==> config.mk <==
export PLATFORM = ihp-sg13g2
export DESIGN_NAME = mem_stage
export DESIGN_NICKNAME = d
export VERILOG_FILES = /design/src/rtl/mem_stage.sv
export SDC_FILE = /design/constraint.sdc
export NUM_CORES = 1
export LEC_CHECK = 0
export BUFFER_PORTS_ARGS = -buffer_cell sg13g2_buf_4
export CAP_MARGIN = 10
export CORE_UTILIZATION = 40
export CTS_BUF_LIST = sg13g2_buf_4 sg13g2_buf_8 sg13g2_buf_16
export DETAILED_ROUTE_END_ITERATION = 7
export MAX_ROUTING_LAYER = Metal4
export PLACE_DENSITY = 0.68
export SLEW_MARGIN = 20
export SYNTH_ARGS = -nofsm -noshare
export SYNTH_HDL_FRONTEND = slang
export SYNTH_SLANG_ARGS = --single-unit
==> constraint.sdc <==
create_clock -name clk -period 1.35 [get_ports clk]
set_input_delay 0.135 -clock clk [delete_from_list [all_inputs] [get_ports clk]]
set_output_delay 0.135 -clock clk [all_outputs]
set_load 0.01 [all_outputs]
==> src/rtl/mem_stage.sv <==
// Memory-access stage: issues data-bus requests with a valid/addr_ok/data_ok
// handshake, stalls while a transaction is outstanding, extracts load data and
// presents the values the W pipeline register latches.
module mem_stage #(
    parameter int unsigned ADDR_W = 32
) (
    input  logic              clk,
    input  logic              resetn,
    input  logic              m_valid,
    input  logic              m_flush,
    input  logic [31:0]       m_pc,
    input  logic [5:0]        m_icode,
    input  logic [5:0]        m_acode,
    input  logic [31:0]       m_val,
    input  logic [31:0]       m_val2,
    input  logic [4:0]        m_dst,
    input  logic [3:0]        m_write_enable,
    input  logic [3:0]        m_mem_op,
    output logic              dreq_valid,
    output logic              dreq_write,
    output logic [ADDR_W-1:0] dreq_addr,
    output logic [1:0]        dreq_size,
    output logic [3:0]        dreq_strobe,
    output logic [31:0]       dreq_data,
    input  logic              dresp_addr_ok,
    input  logic              dresp_data_ok,
    input  logic [31:0]       dresp_data,
    output logic              m_stall,
    output logic              W_bubble,
    output logic              m_addr_err,
    output logic [31:0]       W_val3,
    output logic [31:0]       W_pc,
    output logic [5:0]        W_acode,
    output logic [5:0]        W_icode,
    output logic [4:0]        W_dst,
    output logic [3:0]        W_write_enable
);
    localparam logic [3:0] OP_LB  = 4'd1;
    localparam logic [3:0] OP_LBU = 4'd2;
    localparam logic [3:0] OP_LH  = 4'd3;
    localparam logic [3:0] OP_LHU = 4'd4;
    localparam logic [3:0] OP_LW  = 4'd5;
    localparam logic [3:0] OP_SB  = 4'd6;
    localparam logic [3:0] OP_SH  = 4'd7;
    localparam logic [3:0] OP_SW  = 4'd8;
    localparam logic [1:0] SZ_B   = 2'd0;
    localparam logic [1:0] SZ_H   = 2'd1;
    localparam logic [1:0] SZ_W   = 2'd2;

    typedef enum logic [1:0] {S_IDLE, S_REQ, S_WAIT, S_DRAIN} state_t;

    state_t             r_state;
    state_t             w_next;
    logic [ADDR_W-1:0]  r_addr;
    logic               r_write;
    logic [1:0]         r_size;
    logic [3:0]         r_strobe;
    logic [31:0]        r_data;
    logic [31:0]        r_ldata;

    logic               w_is_load;
    logic               w_is_store;
    logic [1:0]         w_size;
    logic [3:0]         w_strobe;
    logic [31:0]        w_sdata;
    logic               w_misalign;
    logic               w_valid_op;
    logic               w_active;
    logic               w_req_v;
    logic               w_stall;
    logic               w_err;
    logic               w_use_reg;
    logic [31:0]        w_word;
    logic [7:0]         w_byte;
    logic [15:0]        w_half;
    logic [31:0]        w_load_res;

    // Decode the memory op into size, strobes and lane-replicated store data
    always_comb begin
        w_is_load  = 1'b0;
        w_is_store = 1'b0;
        w_size     = SZ_B;
        w_strobe   = 4'b0000;
        w_sdata    = 32'h0;
        case (m_mem_op)
            OP_LB, OP_LBU: w_is_load = 1'b1;
            OP_LH, OP_LHU: begin w_is_load = 1'b1; w_size = SZ_H; end
            OP_LW:         begin w_is_load = 1'b1; w_size = SZ_W; end
            OP_SB: begin
                w_is_store = 1'b1;
                w_strobe   = 4'b0001 << m_val[1:0];
                w_sdata    = {4{m_val2[7:0]}};
            end
            OP_SH: begin
                w_is_store = 1'b1;
                w_size     = SZ_H;
                w_strobe   = 4'b0011 << {m_val[1], 1'b0};
                w_sdata    = {2{m_val2[15:0]}};
            end
            OP_SW: begin
                w_is_store = 1'b1;
                w_size     = SZ_W;
                w_strobe   = 4'b1111;
                w_sdata    = m_val2;
            end
            default: ;
        endcase
    end

    assign w_misalign = ((w_size == SZ_H) && m_val[0]) ||
                        ((w_size == SZ_W) && (m_val[1:0] != 2'b00));
    assign w_valid_op = m_valid && !m_flush && (w_is_load || w_is_store);
    assign w_active   = w_valid_op && !w_misalign;

    // State, captured request fields and load capture register
    always_ff @(posedge clk) begin
        if (!resetn) begin
            r_state  <= S_IDLE;
            r_addr   <= '0;
            r_write  <= 1'b0;
            r_size   <= 2'd0;
            r_strobe <= 4'd0;
            r_data   <= 32'h0;
            r_ldata  <= 32'h0;
        end else begin
            r_state <= w_next;
            if (r_state == S_IDLE && w_active) begin
                r_addr   <= ADDR_W'(m_val);
                r_write  <= w_is_store;
                r_size   <= w_size;
                r_strobe <= w_strobe;
                r_data   <= w_sdata;
            end
            if (dresp_data_ok && r_state != S_DRAIN) begin
                r_ldata <= dresp_data;
            end
        end
    end

    // Handshake FSM: next state, request valid and stall
    always_comb begin
        w_next    = r_state;
        w_req_v   = 1'b0;
        w_stall   = 1'b0;
        w_err     = 1'b0;
        w_use_reg = 1'b0;
        case (r_state)
            S_IDLE: begin
                w_err = w_valid_op && w_misalign;
                if (w_active) begin
                    w_req_v = 1'b1;
                    if (!(dresp_addr_ok && dresp_data_ok)) begin
                        w_stall = 1'b1;
                        w_next  = dresp_addr_ok ? S_WAIT : S_REQ;
                    end
                end
            end
            S_REQ: begin
                w_use_reg = 1'b1;
                if (m_flush) begin
                    // an accept racing the flush still owes us a response
                    if (dresp_addr_ok) begin
                        w_stall = 1'b1;
                        w_next  = S_DRAIN;
                    end else begin
                        w_next = S_IDLE;
                    end
                end else begin
                    w_req_v = 1'b1;
                    if (dresp_addr_ok && dresp_data_ok) begin
                        w_next = S_IDLE;
                    end else begin
                        w_stall = 1'b1;
                        if (dresp_addr_ok) w_next = S_WAIT;
                    end
                end
            end
            S_WAIT: begin
                if (dresp_data_ok) begin
                    w_next = S_IDLE;
                end else begin
                    w_stall = 1'b1;
                    if (m_flush) w_next = S_DRAIN;
                end
            end
            S_DRAIN: begin
                // hold the pipe until the orphaned response is swallowed
                w_stall = 1'b1;
                if (dresp_data_ok) w_next = S_IDLE;
            end
            default: w_next = S_IDLE;
        endcase
    end

    assign dreq_valid  = resetn && w_req_v;
    assign m_stall     = resetn && w_stall;
    assign W_bubble    = resetn && w_stall;
    assign m_addr_err  = resetn && w_err;
    assign dreq_addr   = w_use_reg ? r_addr   : ADDR_W'(m_val);
    assign dreq_write  = w_use_reg ? r_write  : w_is_store;
    assign dreq_size   = w_use_reg ? r_size   : w_size;
    assign dreq_strobe = w_use_reg ? r_strobe : w_strobe;
    assign dreq_data   = w_use_reg ? r_data   : w_sdata;

    // Lane select and sign/zero extension of the returned load word
    always_comb begin
        w_word = dresp_data_ok ? dresp_data : r_ldata;
        case (m_val[1:0])
            2'd0:    w_byte = w_word[7:0];
            2'd1:    w_byte = w_word[15:8];
            2'd2:    w_byte = w_word[23:16];
            default: w_byte = w_word[31:24];
        endcase
        w_half = m_val[1] ? w_word[31:16] : w_word[15:0];
        case (m_mem_op)
            OP_LB:   w_load_res = {{24{w_byte[7]}}, w_byte};
            OP_LBU:  w_load_res = {24'h0, w_byte};
            OP_LH:   w_load_res = {{16{w_half[15]}}, w_half};
            OP_LHU:  w_load_res = {16'h0, w_half};
            default: w_load_res = w_word;
        endcase
    end

    // Result and register write enables for the W register
    always_comb begin
        W_val3         = m_val;
        W_write_enable = m_write_enable;
        if (!m_valid || m_flush) begin
            W_write_enable = 4'b0000;
        end else if (w_is_load || w_is_store) begin
            W_write_enable = 4'b0000;
            if (w_is_load && !w_misalign) begin
                W_val3         = w_load_res;
                W_write_enable = 4'b1111;
            end
        end
    end

    assign W_pc    = m_pc;
    assign W_icode = m_icode;
    assign W_acode = m_acode;
    assign W_dst   = m_dst;

endmodule

==> results of run 1 <==
synthesized netlist by cell type:
library cell / count / share of area [%]
nor3_1: 8 / 0.51
or2_1: 2 / 0.13
nand3b_1: 1 / 0.089
a21o_1: 16 / 1.4
o21ai_1: 23 / 1.5
nor2_1: 55 / 2.8
a21oi_2: 35 / 3.5
and3_1: 2 / 0.18
a22oi_1: 52 / 3.9
nor3_2: 26 / 3.0
nor4_1: 2 / 0.15
nand4_1: 2 / 0.15
and2_1: 44 / 2.8
a21oi_1: 93 / 5.9
nand2_1: 64 / 3.2
nor2b_2: 1 / 0.089
nand3_1: 20 / 1.3
mux4_1: 1 / 0.27
or3_1: 2 / 0.18
buf_2: 17 / 1.1
xnor2_1: 2 / 0.20
buf_8: 9 / 1.5
buf_16: 8 / 2.5
nor4_2: 1 / 0.15
mux2_1: 80 / 10
nor2b_1: 3 / 0.19
buf_4: 5 / 0.51
nand2_2: 36 / 2.7
inv_1: 34 / 1.3
dfrbpq_1: 105 / 36
nand2b_1: 82 / 5.2
tiehi: 1 / 0.051
buf_1: 95 / 4.8
xor2_1: 1 / 0.10
a221oi_1: 8 / 0.81
nor2_2: 24 / 1.8
through the flow:
| step | TNS (ns) | hold WS (ns) |
|---|---|---|
| 2_1_floorplan | -0.0271 | 0.234 |
| 3_3_place_gp | -0.0871 | 0.270 |
| 3_5_place_dp | -2.69 | 0.270 |
| 4_1_cts | -4.30 | 0.000776 |
| 5_1_grt | -7.27 | 0.000264 |
metal layers:
metal	GRT usage, %
Metal4	0.225
Metal2	25.5
Metal5	-
Metal3	15.6
cells by family after synthesis:
| group | Yosys count | synth area share, % |
|---|---|---|
| other cells | 1 | 0.0506 |
| xor+xnor | 3 | 0.304 |
| compound gates | 227 | 17.1 |
| buf+inv | 168 | 11.7 |
| flops | 105 | 35.9 |
| simple gates | 375 | 24.6 |
| mux | 81 | 10.4 |
what timing repair did:
action / 4_1_cts / 5_1_grt
setup buffers: 24 / 21
hold buffers: 53 / 1
gates resized for setup: 33 / 63
setup endpoints to repair: 81 / 112
pin swaps: 12 / 38
endpoints found under the hold margin: 53 / 1
gates cloned: 0 / 0
==> results by group, run 1 <==
Run status
  – Status: aborted with a tool error
  – Stage where the flow stopped: detailed routing
  – Tool error: [ERROR DRT-0255] Maze Route cannot find path of net m_pc[3] in worker of routeBox ( 201600 201600 ) ( 224285 224285 ).

Die
  – Standard-cell rows: 49
  – Overall die width: 224 um
  – Number of I/O pins: 319
  – Effective utilization at floorplan: 41.0%
  – Height of the die: 224 um

Placement
  – Worst slack at placement: -0.0739 ns
  – Cell area after placement: 18700 um^2
  – DP Cell Count: 1332
  – Count of port buffers added during placement: 220
  – HPWL Detailed: 31.1 mm
  – Final weighted congestion of routability-driven global placement: 0.725

Yosys
  – Yosys warning total: 1
  – Register bit total from synthesis: 105
  – Part of the Yosys area used for sequential elements: 35.9%
  – Count of different cell masters after synthesis: 36
  – Cell count after synthesis: 960
  – Cell Area, Synth: 14300 um^2
  – Average cell area after synthesis: 14.9 um^2

Global routing
  – Overall fraction of global-route tracks in use: 14.0%
  – Number of antenna violations at the first check in global routing: 0
  – Vias in the first global route: 8411
  – Pin count of the biggest net entering global routing: 17
  – Wire length of the first global-routing pass: 58.6 mm
  – Overall overflow remaining after global route: 0

Clocking
  – Total number of H-tree levels: 4
  – Clock Tree Buf Depth: 2
  – Root cell of the clock tree: buf_8
  – Clock buffer count from CTS: 17
  – Sink count of the clock tree: 105

STA
  – Kind of the worst endpoint: primary output
  – Worst_ep grt: W_val3[11]
==> inputs of run 2 (changes only) <==
--- a/config.mk
+++ b/config.mk
@@ -7,11 +7,9 @@
 export LEC_CHECK = 0
 export BUFFER_PORTS_ARGS = -buffer_cell sg13g2_buf_4
 export CAP_MARGIN = 10
-export CORE_UTILIZATION = 40
-export CTS_BUF_LIST = sg13g2_buf_4 sg13g2_buf_8 sg13g2_buf_16
+export CORE_UTILIZATION = 25
 export DETAILED_ROUTE_END_ITERATION = 7
-export MAX_ROUTING_LAYER = Metal4
-export PLACE_DENSITY = 0.68
+export PLACE_DENSITY_LB_ADDON = 0.15
 export SLEW_MARGIN = 20
 export SYNTH_ARGS = -nofsm -noshare
 export SYNTH_HDL_FRONTEND = slang
==> constraint.sdc (replaced) <==
create_clock -name clk -period 1.8 [get_ports clk]
set_input_delay 0.18 -clock clk [delete_from_list [all_inputs] [get_ports clk]]
set_output_delay 0.18 -clock clk [all_outputs]
set_load 0.01 [all_outputs]
==> run 2 against run 1 <==
  * The flow now finishes, with violations (max-fanout violations)
  * Synthesized cell count is the same
  * Synthesized area is the same
  * Global-route usage fell by 6.9 points
==> results by group, run 2 <==
Run status
  – Status: complete, but fails checks
  – Violations in the final reports: max-fanout violations

Critical path
  – CP Max Fanout: 8
  – Endpoint type of the worst setup path: primary output
  – Data required time at the worst endpoint: 1.62 ns
  – Setup Crit Path Kind: in -> out
  – Capturing element of the worst setup path: W_val3[6]
  – Setup crit start: m_mem_op[0]
  – R2r endpoint: r_size[1]
  – CP Launch Type: primary input
  – Worst Reg2Reg Path Length in Cells: 8
  – CP arrival: 1.50 ns
  – Reg2Reg Launch Point: r_state[1]
  – Reg2reg setup slack: 0.27 ns

Drt
  – Length of the first detailed-routing pass in iterations: 4
  – Post-detailed-route count of antenna-violating nets: 0
  – Number of vias after detailed routing: 7225
  – Via density: 5.54
  – Iter 0 DRT Violations: 314
  – Routed WL: 40.6 mm
  – DRC errors left: 0
  – Detail-routed net length per standard cell: 31.1 um

Power
  – Leak: 2440 nW
  – Worst ir drop on vdd: 6.47 mV
  – Total power per unit cell area: 352 nW/um^2

Placement
  – Count of port buffers added during placement: 220 (unchanged)
  – Cell area after placement: 17900 um^2 (-4.6%)
  – Worst slack at placement: -0.0352 ns (+0.0387 ns)
  – Final weighted congestion of routability-driven global placement: 0.554 (-24%)
  – HPWL Detailed: 34.3 mm (+11%)

Layout
  – Most common cell after layout, fill and taps aside: buf_4
  – Leading registers by flop count: r_addr x32, r_data x32, r_ldata x32
  – Final instance area: 18700 um^2
  – FILL cells: 3725
  – # nets final: 1459
  – Area overhead of the layout relative to synthesis: 30.4%
  – Commonest cells after routing, fill and taps aside: 226 x buf_4, 105 x dfrbpq_1, 105 x tiehi
  – Share of post-route cells with drive strength above 1: 29.9%
  – Count of inserted antenna diode cells: 0

STA
  – Relative slew slack: 88.1%
  – Clock period minus worst slack: 1.68 ns
  – Highest Clock Rate: 595 MHz
  – Setup violators final: 0
  – Number of failing hold endpoints at the final stage: 0
  – Transition time at the pin with the least slew margin: 0.298 ns
  – Crit share post-route: 93.4%
  – Post-route clock skew: 0.00862 ns
  – Number of max-fanout violations in the final report: 1
  – Unrepaired setup endpoints after global routing: no
  – Final worst-path setup slack: 0.118 ns
  – Final count of pins violating max slew: 0

Yosys
  – Average cell area after synthesis: 14.9 um^2 (unchanged)
  – Count of different cell masters after synthesis: 36 (unchanged)
  – Yosys warning total: 1 (unchanged)
  – Post-synth top cells: 105 x dfrbpq_1, 95 x buf_1, 93 x a21oi_1, 82 x nand2b_1, 80 x mux2_1
  – Cell count after synthesis: 960 (unchanged)
  – Cell with the most instances after synthesis: dfrbpq_1
  – Library cell occupying the most area in the post-synthesis netlist: dfrbpq_1
  – Most used flip-flop cell after synthesis: dfrbpq_1
  – Register bit total from synthesis: 105 (unchanged)
  – Fraction of post-synthesis cell area in the top cell type by area: 35.9% (unchanged)
  – Part of the Yosys area used for sequential elements: 35.9% (unchanged)
  – Cell Area, Synth: 14300 um^2 (unchanged)
  – Top post-synthesis cells by area: dfrbpq_1 36%, mux2_1 10%, a21oi_1 5.9%

Clocking
  – TritonCTS clock tree: built
  – Clock buffer count from CTS: 17 (unchanged)
  – Sink count of the clock tree: 105 (unchanged)
  – Clock Tree Buf Depth: 2 (unchanged)
  – Clock-pin transition on the worst setup and hold timing paths: 0.03 ns
  – Total number of H-tree levels: 4 (unchanged)
  – Root cell of the clock tree: buf_8
  – Hold-fix buffers, CTS: 0 (-100%)
  – Clk Latency, worst-skew pair: 0.31 ns

Global routing
  – Overall overflow remaining after global route: 0 (unchanged)
  – Wire length of the first global-routing pass: 59.1 mm (+0.87%)
  – Pin count of the biggest net entering global routing: 17 (unchanged)
  – Number of antenna violations at the first check in global routing: 0 (unchanged)
  – Overall fraction of global-route tracks in use: 7.01% (-6.9 points)
  – Vias in the first global route: 7818 (-7.1%)

Die
  – Floorplan die area: 75300 um^2
  – Standard-cell rows: 62 (+27%)
  – Height of the die: 274 um (+22%)
  – Number of I/O pins: 319 (unchanged)
  – Overall die width: 274 um (+22%)
  – Num tapcells: 0
  – Effective utilization at floorplan: 25.6% (-15 points)
  – Core Footprint: 56000 um^2

Worst hold path
  – Class of the tightest hold or removal check: in -> reg
  – Cell count of the worst hold path: 3

Run
  – Max-capacitance violation count: 0
[run 2: final cells by class]
type	count	area [um^2]	share of cell area, %
Timing Repair Buffer	351	4300	23.0
Clock inverter	7	38.1	0.204
Multi-Input combinational cell	686	7510	40.2
Inverter	34	185	0.990
Clock buffer	17	749	4.01
Sequential cell	105	5140	27.5
Tie cell	105	762	4.08
[run 2: cell families (layout without fill, tap and decap cells)]
logic type / Yosys count / in the layout / share of synthesized area, %
AOI/OAI and AO/OA: 227 / 227 / 17.1
xor gates and xnor gates: 3 / 3 / 0.304
buffers and inverters: 168 / 409 / 11.7
DFF: 105 / 105 / 35.9
muxes: 81 / 81 / 10.4
other: 1 / 105 / 0.0506
and+or+nand+nor: 375 / 375 / 24.6
[run 2: worst min-delay path by stage]
| stage | from | to | slack [ns] |
|---|---|---|---|
| floorplan | m_val[10] | r_addr[10] | 0.28 |
| global placement | r_ldata[30] | r_ldata[30] | 0.29 |
| detailed placement | r_ldata[30] | r_ldata[30] | 0.29 |
| CTS | m_val[21] | r_addr[21] | 0.007 |
| global route | m_val[20] | r_addr[20] | 0.006 |
| finish | m_val[20] | r_addr[20] | 0.04 |
[run 2: layer usage]
metal   part of all wire (%)  up-vias  routed length [um]  track usage [%]
Metal1                     -     3871                   -                -
Metal2                    52     3261               21200             16.8
Metal3                    46       91               18700             11.7
Metal4                   2.0        2                 800           0.0566
Metal5                     0        -                   0                0
[run 2: through the flow]
stage          util (%)  TNS [ns]  hold slack [ns]  instances  power [mW]
2_1_floorplan         -         0            0.279       1064        4.01
3_3_place_gp       31.9         0            0.291       1278        4.50
3_5_place_dp       31.9    -0.115            0.295       1279        4.50
4_1_cts            33.3         0          0.00703       1303        6.68
5_1_grt            33.4         0          0.00564       1305        6.87
6_report           33.4         0           0.0433       1305        6.58
[run 2: worst max-delay path: stages]
cell      delay, ns
buf_4          0.08
buf_1          0.12
a22oi_1        0.15
nand3b_1       0.12
nand3_1        0.27
buf_4          0.18
buf_8          0.09
o21ai_1        0.16
buf_4          0.15
[run 2: what timing repair did]
| action | CTS | global route |
|---|---|---|
| pin swaps | 0 | 1 |
| setup buffers | 0 | 2 |
| cloned | 0 | 0 |
| endpoints found under the setup margin | 31 | 24 |
| hold endpoints to repair | 0 | 0 |
| resized for setup | 1 | 2 |
[run 2: where the power goes]
| group | switching (mW) | internal [mW] | total, mW |
|---|---|---|---|
| clock network | 0.780 | 1.34 | 2.13 |
| registers | 0.0374 | 3.29 | 3.32 |
| logic | 0.559 | 0.573 | 1.13 |
Power figures use the tool's default switching activity.
==> inputs of run 3 (changes only) <==
--- a/config.mk
+++ b/config.mk
@@ -7,6 +7,7 @@
 export LEC_CHECK = 0
 export BUFFER_PORTS_ARGS = -buffer_cell sg13g2_buf_4
 export CAP_MARGIN = 10
+export CORE_ASPECT_RATIO = 0.5
 export CORE_UTILIZATION = 25
 export DETAILED_ROUTE_END_ITERATION = 7
 export PLACE_DENSITY_LB_ADDON = 0.15
==> run 3 against run 2 <==
  * The run still ends with max-fanout violations unresolved
  * First-iteration DRC count decreased by 10%
  * Cell count decreased by 0.54%
  * Largest power group unchanged
  * Largest cell class unchanged
  * Power about the same
  * Design area decreased by 0.28%
==> results by group, run 3 (synthesized netlist as in run 2, its figures left out) <==
Global routing
  – Overall fraction of global-route tracks in use: 6.77% (-0.24 points)
  – Wire length of the first global-routing pass: 58.3 mm (-1.4%)
  – Pin count of the biggest net entering global routing: 17 (unchanged)
  – Overall overflow remaining after global route: 0 (unchanged)
  – Vias in the first global route: 7735 (-1.1%)
  – Number of antenna violations at the first check in global routing: 0 (unchanged)

Drt
  – Length of the first detailed-routing pass in iterations: 4 (unchanged)
  – Via density: 5.63 (+1.7%)
  – Iter 0 DRT Violations: 282 (-10%)
  – Detail-routed net length per standard cell: 30.6 um (-1.8%)
  – Post-detailed-route count of antenna-violating nets: 0 (unchanged)
  – DRC errors left: 0 (unchanged)
  – Number of vias after detailed routing: 7312 (+1.2%)
  – Routed WL: 39.7 mm (-2.3%)

Die
  – Overall die width: 374 um (+36%)
  – Number of I/O pins: 319 (unchanged)
  – Floorplan die area: 76300 um^2 (+1.4%)
  – Effective utilization at floorplan: 25.5% (-0.083 points)
  – Height of the die: 204 um (-26%)
  – Num tapcells: 0 (unchanged)
  – Core Footprint: 56200 um^2 (+0.32%)
  – Standard-cell rows: 44 (-29%)

Critical path
  – Buffers and inverters on the worst path: 3 (-2)
  – Slowest cell on the critical path: a21oi_1
  – Data required time at the worst endpoint: 1.62 ns (about the same)
  – Reg2reg setup slack: 0.40 ns (+0.13 ns)
  – Setup Crit Path Kind: in -> out
  – Reg2Reg Launch Point: r_state[0]
  – CP Cell Sequence: buf_4 -> buf_1 -> nor2_1 -> mux2_1 -> a21oi_1 -> nor2_1 -> a221oi_1 -> o21ai_1 -> buf_4
  – CP Max Fanout: 8 (unchanged)
  – Top delay family on crit path: compound AO/OA/AOI/OAI gates
  – Worst Reg2Reg Path Length in Cells: 8 (unchanged)
  – Maximum single-stage delay on the critical path: 0.26 ns (about the same)
  – Endpoint type of the worst setup path: primary output
  – R2r endpoint: r_addr[26]
  – CP Launch Type: primary input
  – CP arrival: 1.51 ns (about the same)

STA
  – WHS: 0.120 ns (+0.0768 ns)
  – Transition time at the pin with the least slew margin: 0.365 ns (+0.0675 ns)
  – Relative slew slack: 85.4% (-2.7 points)
  – Number of max-fanout violations in the final report: 1 (unchanged)
  – Post-route clock skew: 0.0146 ns (+0.00599 ns)
  – Post-Route Setup TNS: 0 ns (unchanged)
  – Highest Clock Rate: 592 MHz (-0.39%)
  – Unrepaired setup endpoints after global routing: no
  – Final worst-path setup slack: 0.112 ns (-0.00652 ns)
  – Setup violators final: 0 (unchanged)
  – Number of failing hold endpoints at the final stage: 0 (unchanged)
  – Final count of pins violating max slew: 0 (unchanged)
  – Crit share post-route: 93.8% (+0.36 points)
  – Clock period minus worst slack: 1.69 ns (+0.00652 ns)

Layout
  – # nets final: 1452 (-0.48%)
  – Most common cell after layout, fill and taps aside: buf_4
  – Leading registers by flop count: r_addr x32, r_data x32, r_ldata x32
  – Number of standard cells in the layout, taps in and fillers out: 1298 (-0.54%)
  – Commonest cells after routing, fill and taps aside: 222 x buf_4, 105 x dfrbpq_1, 105 x tiehi
  – Share of post-route cells with drive strength above 1: 29.7% (-0.22 points)
  – FILL cells: 3773 (+1.3%)
  – Final core area utilization: 33.2% (-0.20 points)
  – Final instance area: 18600 um^2 (-0.28%)
  – Area overhead of the layout relative to synthesis: 30.0%
  – Count of inserted antenna diode cells: 0 (unchanged)

Clocking
  – Root cell of the clock tree: buf_16
  – Hold-fix buffers, CTS: 0 (unchanged)
  – Sink count of the clock tree: 105 (unchanged)
  – Clock buffer count from CTS: 17 (unchanged)
  – TritonCTS clock tree: built
  – Total number of H-tree levels: 4 (unchanged)
  – Clk Latency, worst-skew pair: 0.23 ns (-0.08 ns)
  – Clock Tree Buf Depth: 2 (unchanged)
  – Clock-pin transition on the worst setup and hold timing paths: 0.03 ns (about the same)

Run status
  – Status: complete, but fails checks
  – Violations in the final reports: max-fanout violations

Power
  – Total design power: 6.58 mW (about the same)
  – Worst ir drop on vdd: 11.6 mV (+80%)
  – Total power per unit cell area: 353 nW/um^2 (+0.22%)
  – Leak: 2450 nW (+0.41%)

Worst hold path
  – Min-Delay Startpoint: m_val[9]
  – Cell count of the worst hold path: 3 (unchanged)
  – Worst Hold End: r_addr[9]
  – Class of the tightest hold or removal check: in -> reg

Placement
  – Count of port buffers added during placement: 220 (unchanged)
  – Worst slack at placement: 0.117 ns (+0.152 ns)
  – HPWL Detailed: 33.7 mm (-1.7%)
  – Final weighted congestion of routability-driven global placement: 0.453 (-18%)
  – DP Cell Count: 1272 (-0.55%)
  – Cell area after placement: 17800 um^2 (-0.49%)

Run
  – Max-capacitance violation count: 0 (unchanged)
[run 3: cell count changes in the layout (fill, tap and decap cells not counted)]
cell	change
and2_1	+1
and2_2	-1
buf_1	-3
buf_16	+1
buf_4	-4
buf_8	-1
nand2_1	+1
nand2_2	-1
nor4_1	-1
nor4_2	+1
[run 3: worst reg2reg max path, stage by stage (launching register included)]
cell and delay, ns:
dfrbpq_1 0.19, buf_1 0.13, or2_1 0.15, nor4_2 0.22, buf_8 0.15, buf_2 0.12, buf_1 0.16, nand2b_1 0.11
a21oi_2 0.05
[run 3: worst max path at each step]
stage	start	to	slack [ns]	depth (start not counted)
finish	m_mem_op[0]	W_val3[2]	0.11	9
global route	m_mem_op[0]	W_val3[2]	0.0003	9
CTS	r_ldata[23]	W_val3[8]	0.05	7
detailed placement	dresp_data_ok	W_val3[8]	0.12	9
global placement	dresp_data_ok	W_val3[8]	0.10	9
floorplan	m_mem_op[2]	m_stall	0.33	11
[run 3: layout make-up]
class | instances | area, um^2 | area share (%)
Clock inverter | 7 | 38.1 | 0.204
Tie cell | 105 | 762 | 4.09
Inverter | 34 | 185 | 0.993
Clock buffer | 17 | 771 | 4.14
Timing Repair Buffer | 344 | 4220 | 22.6
Sequential cell | 105 | 5140 | 27.6
Multi-Input combinational cell | 686 | 7520 | 40.3
[run 3: repair_timing]
| item | in CTS | in global routing |
|---|---|---|
| gates resized for setup | 0 | 2 |
| setup buffers | 0 | 3 |
| setup endpoints to repair | 0 | 9 |
[run 3: report_power, final]
part	internal (mW)	total, mW	switching [mW]
logic	0.570	1.13	0.564
registers	3.29	3.33	0.0347
clock network	1.38	2.12	0.742
total	5.24	6.58	1.34
[run 3: routing by layer]
metal,wire length (um),track usage (%),up-vias
Metal5,18,0,-
Metal3,15800,10.1,116
Metal4,759,0.133,4
Metal1,-,-,3851
Metal2,23100,17.6,3341
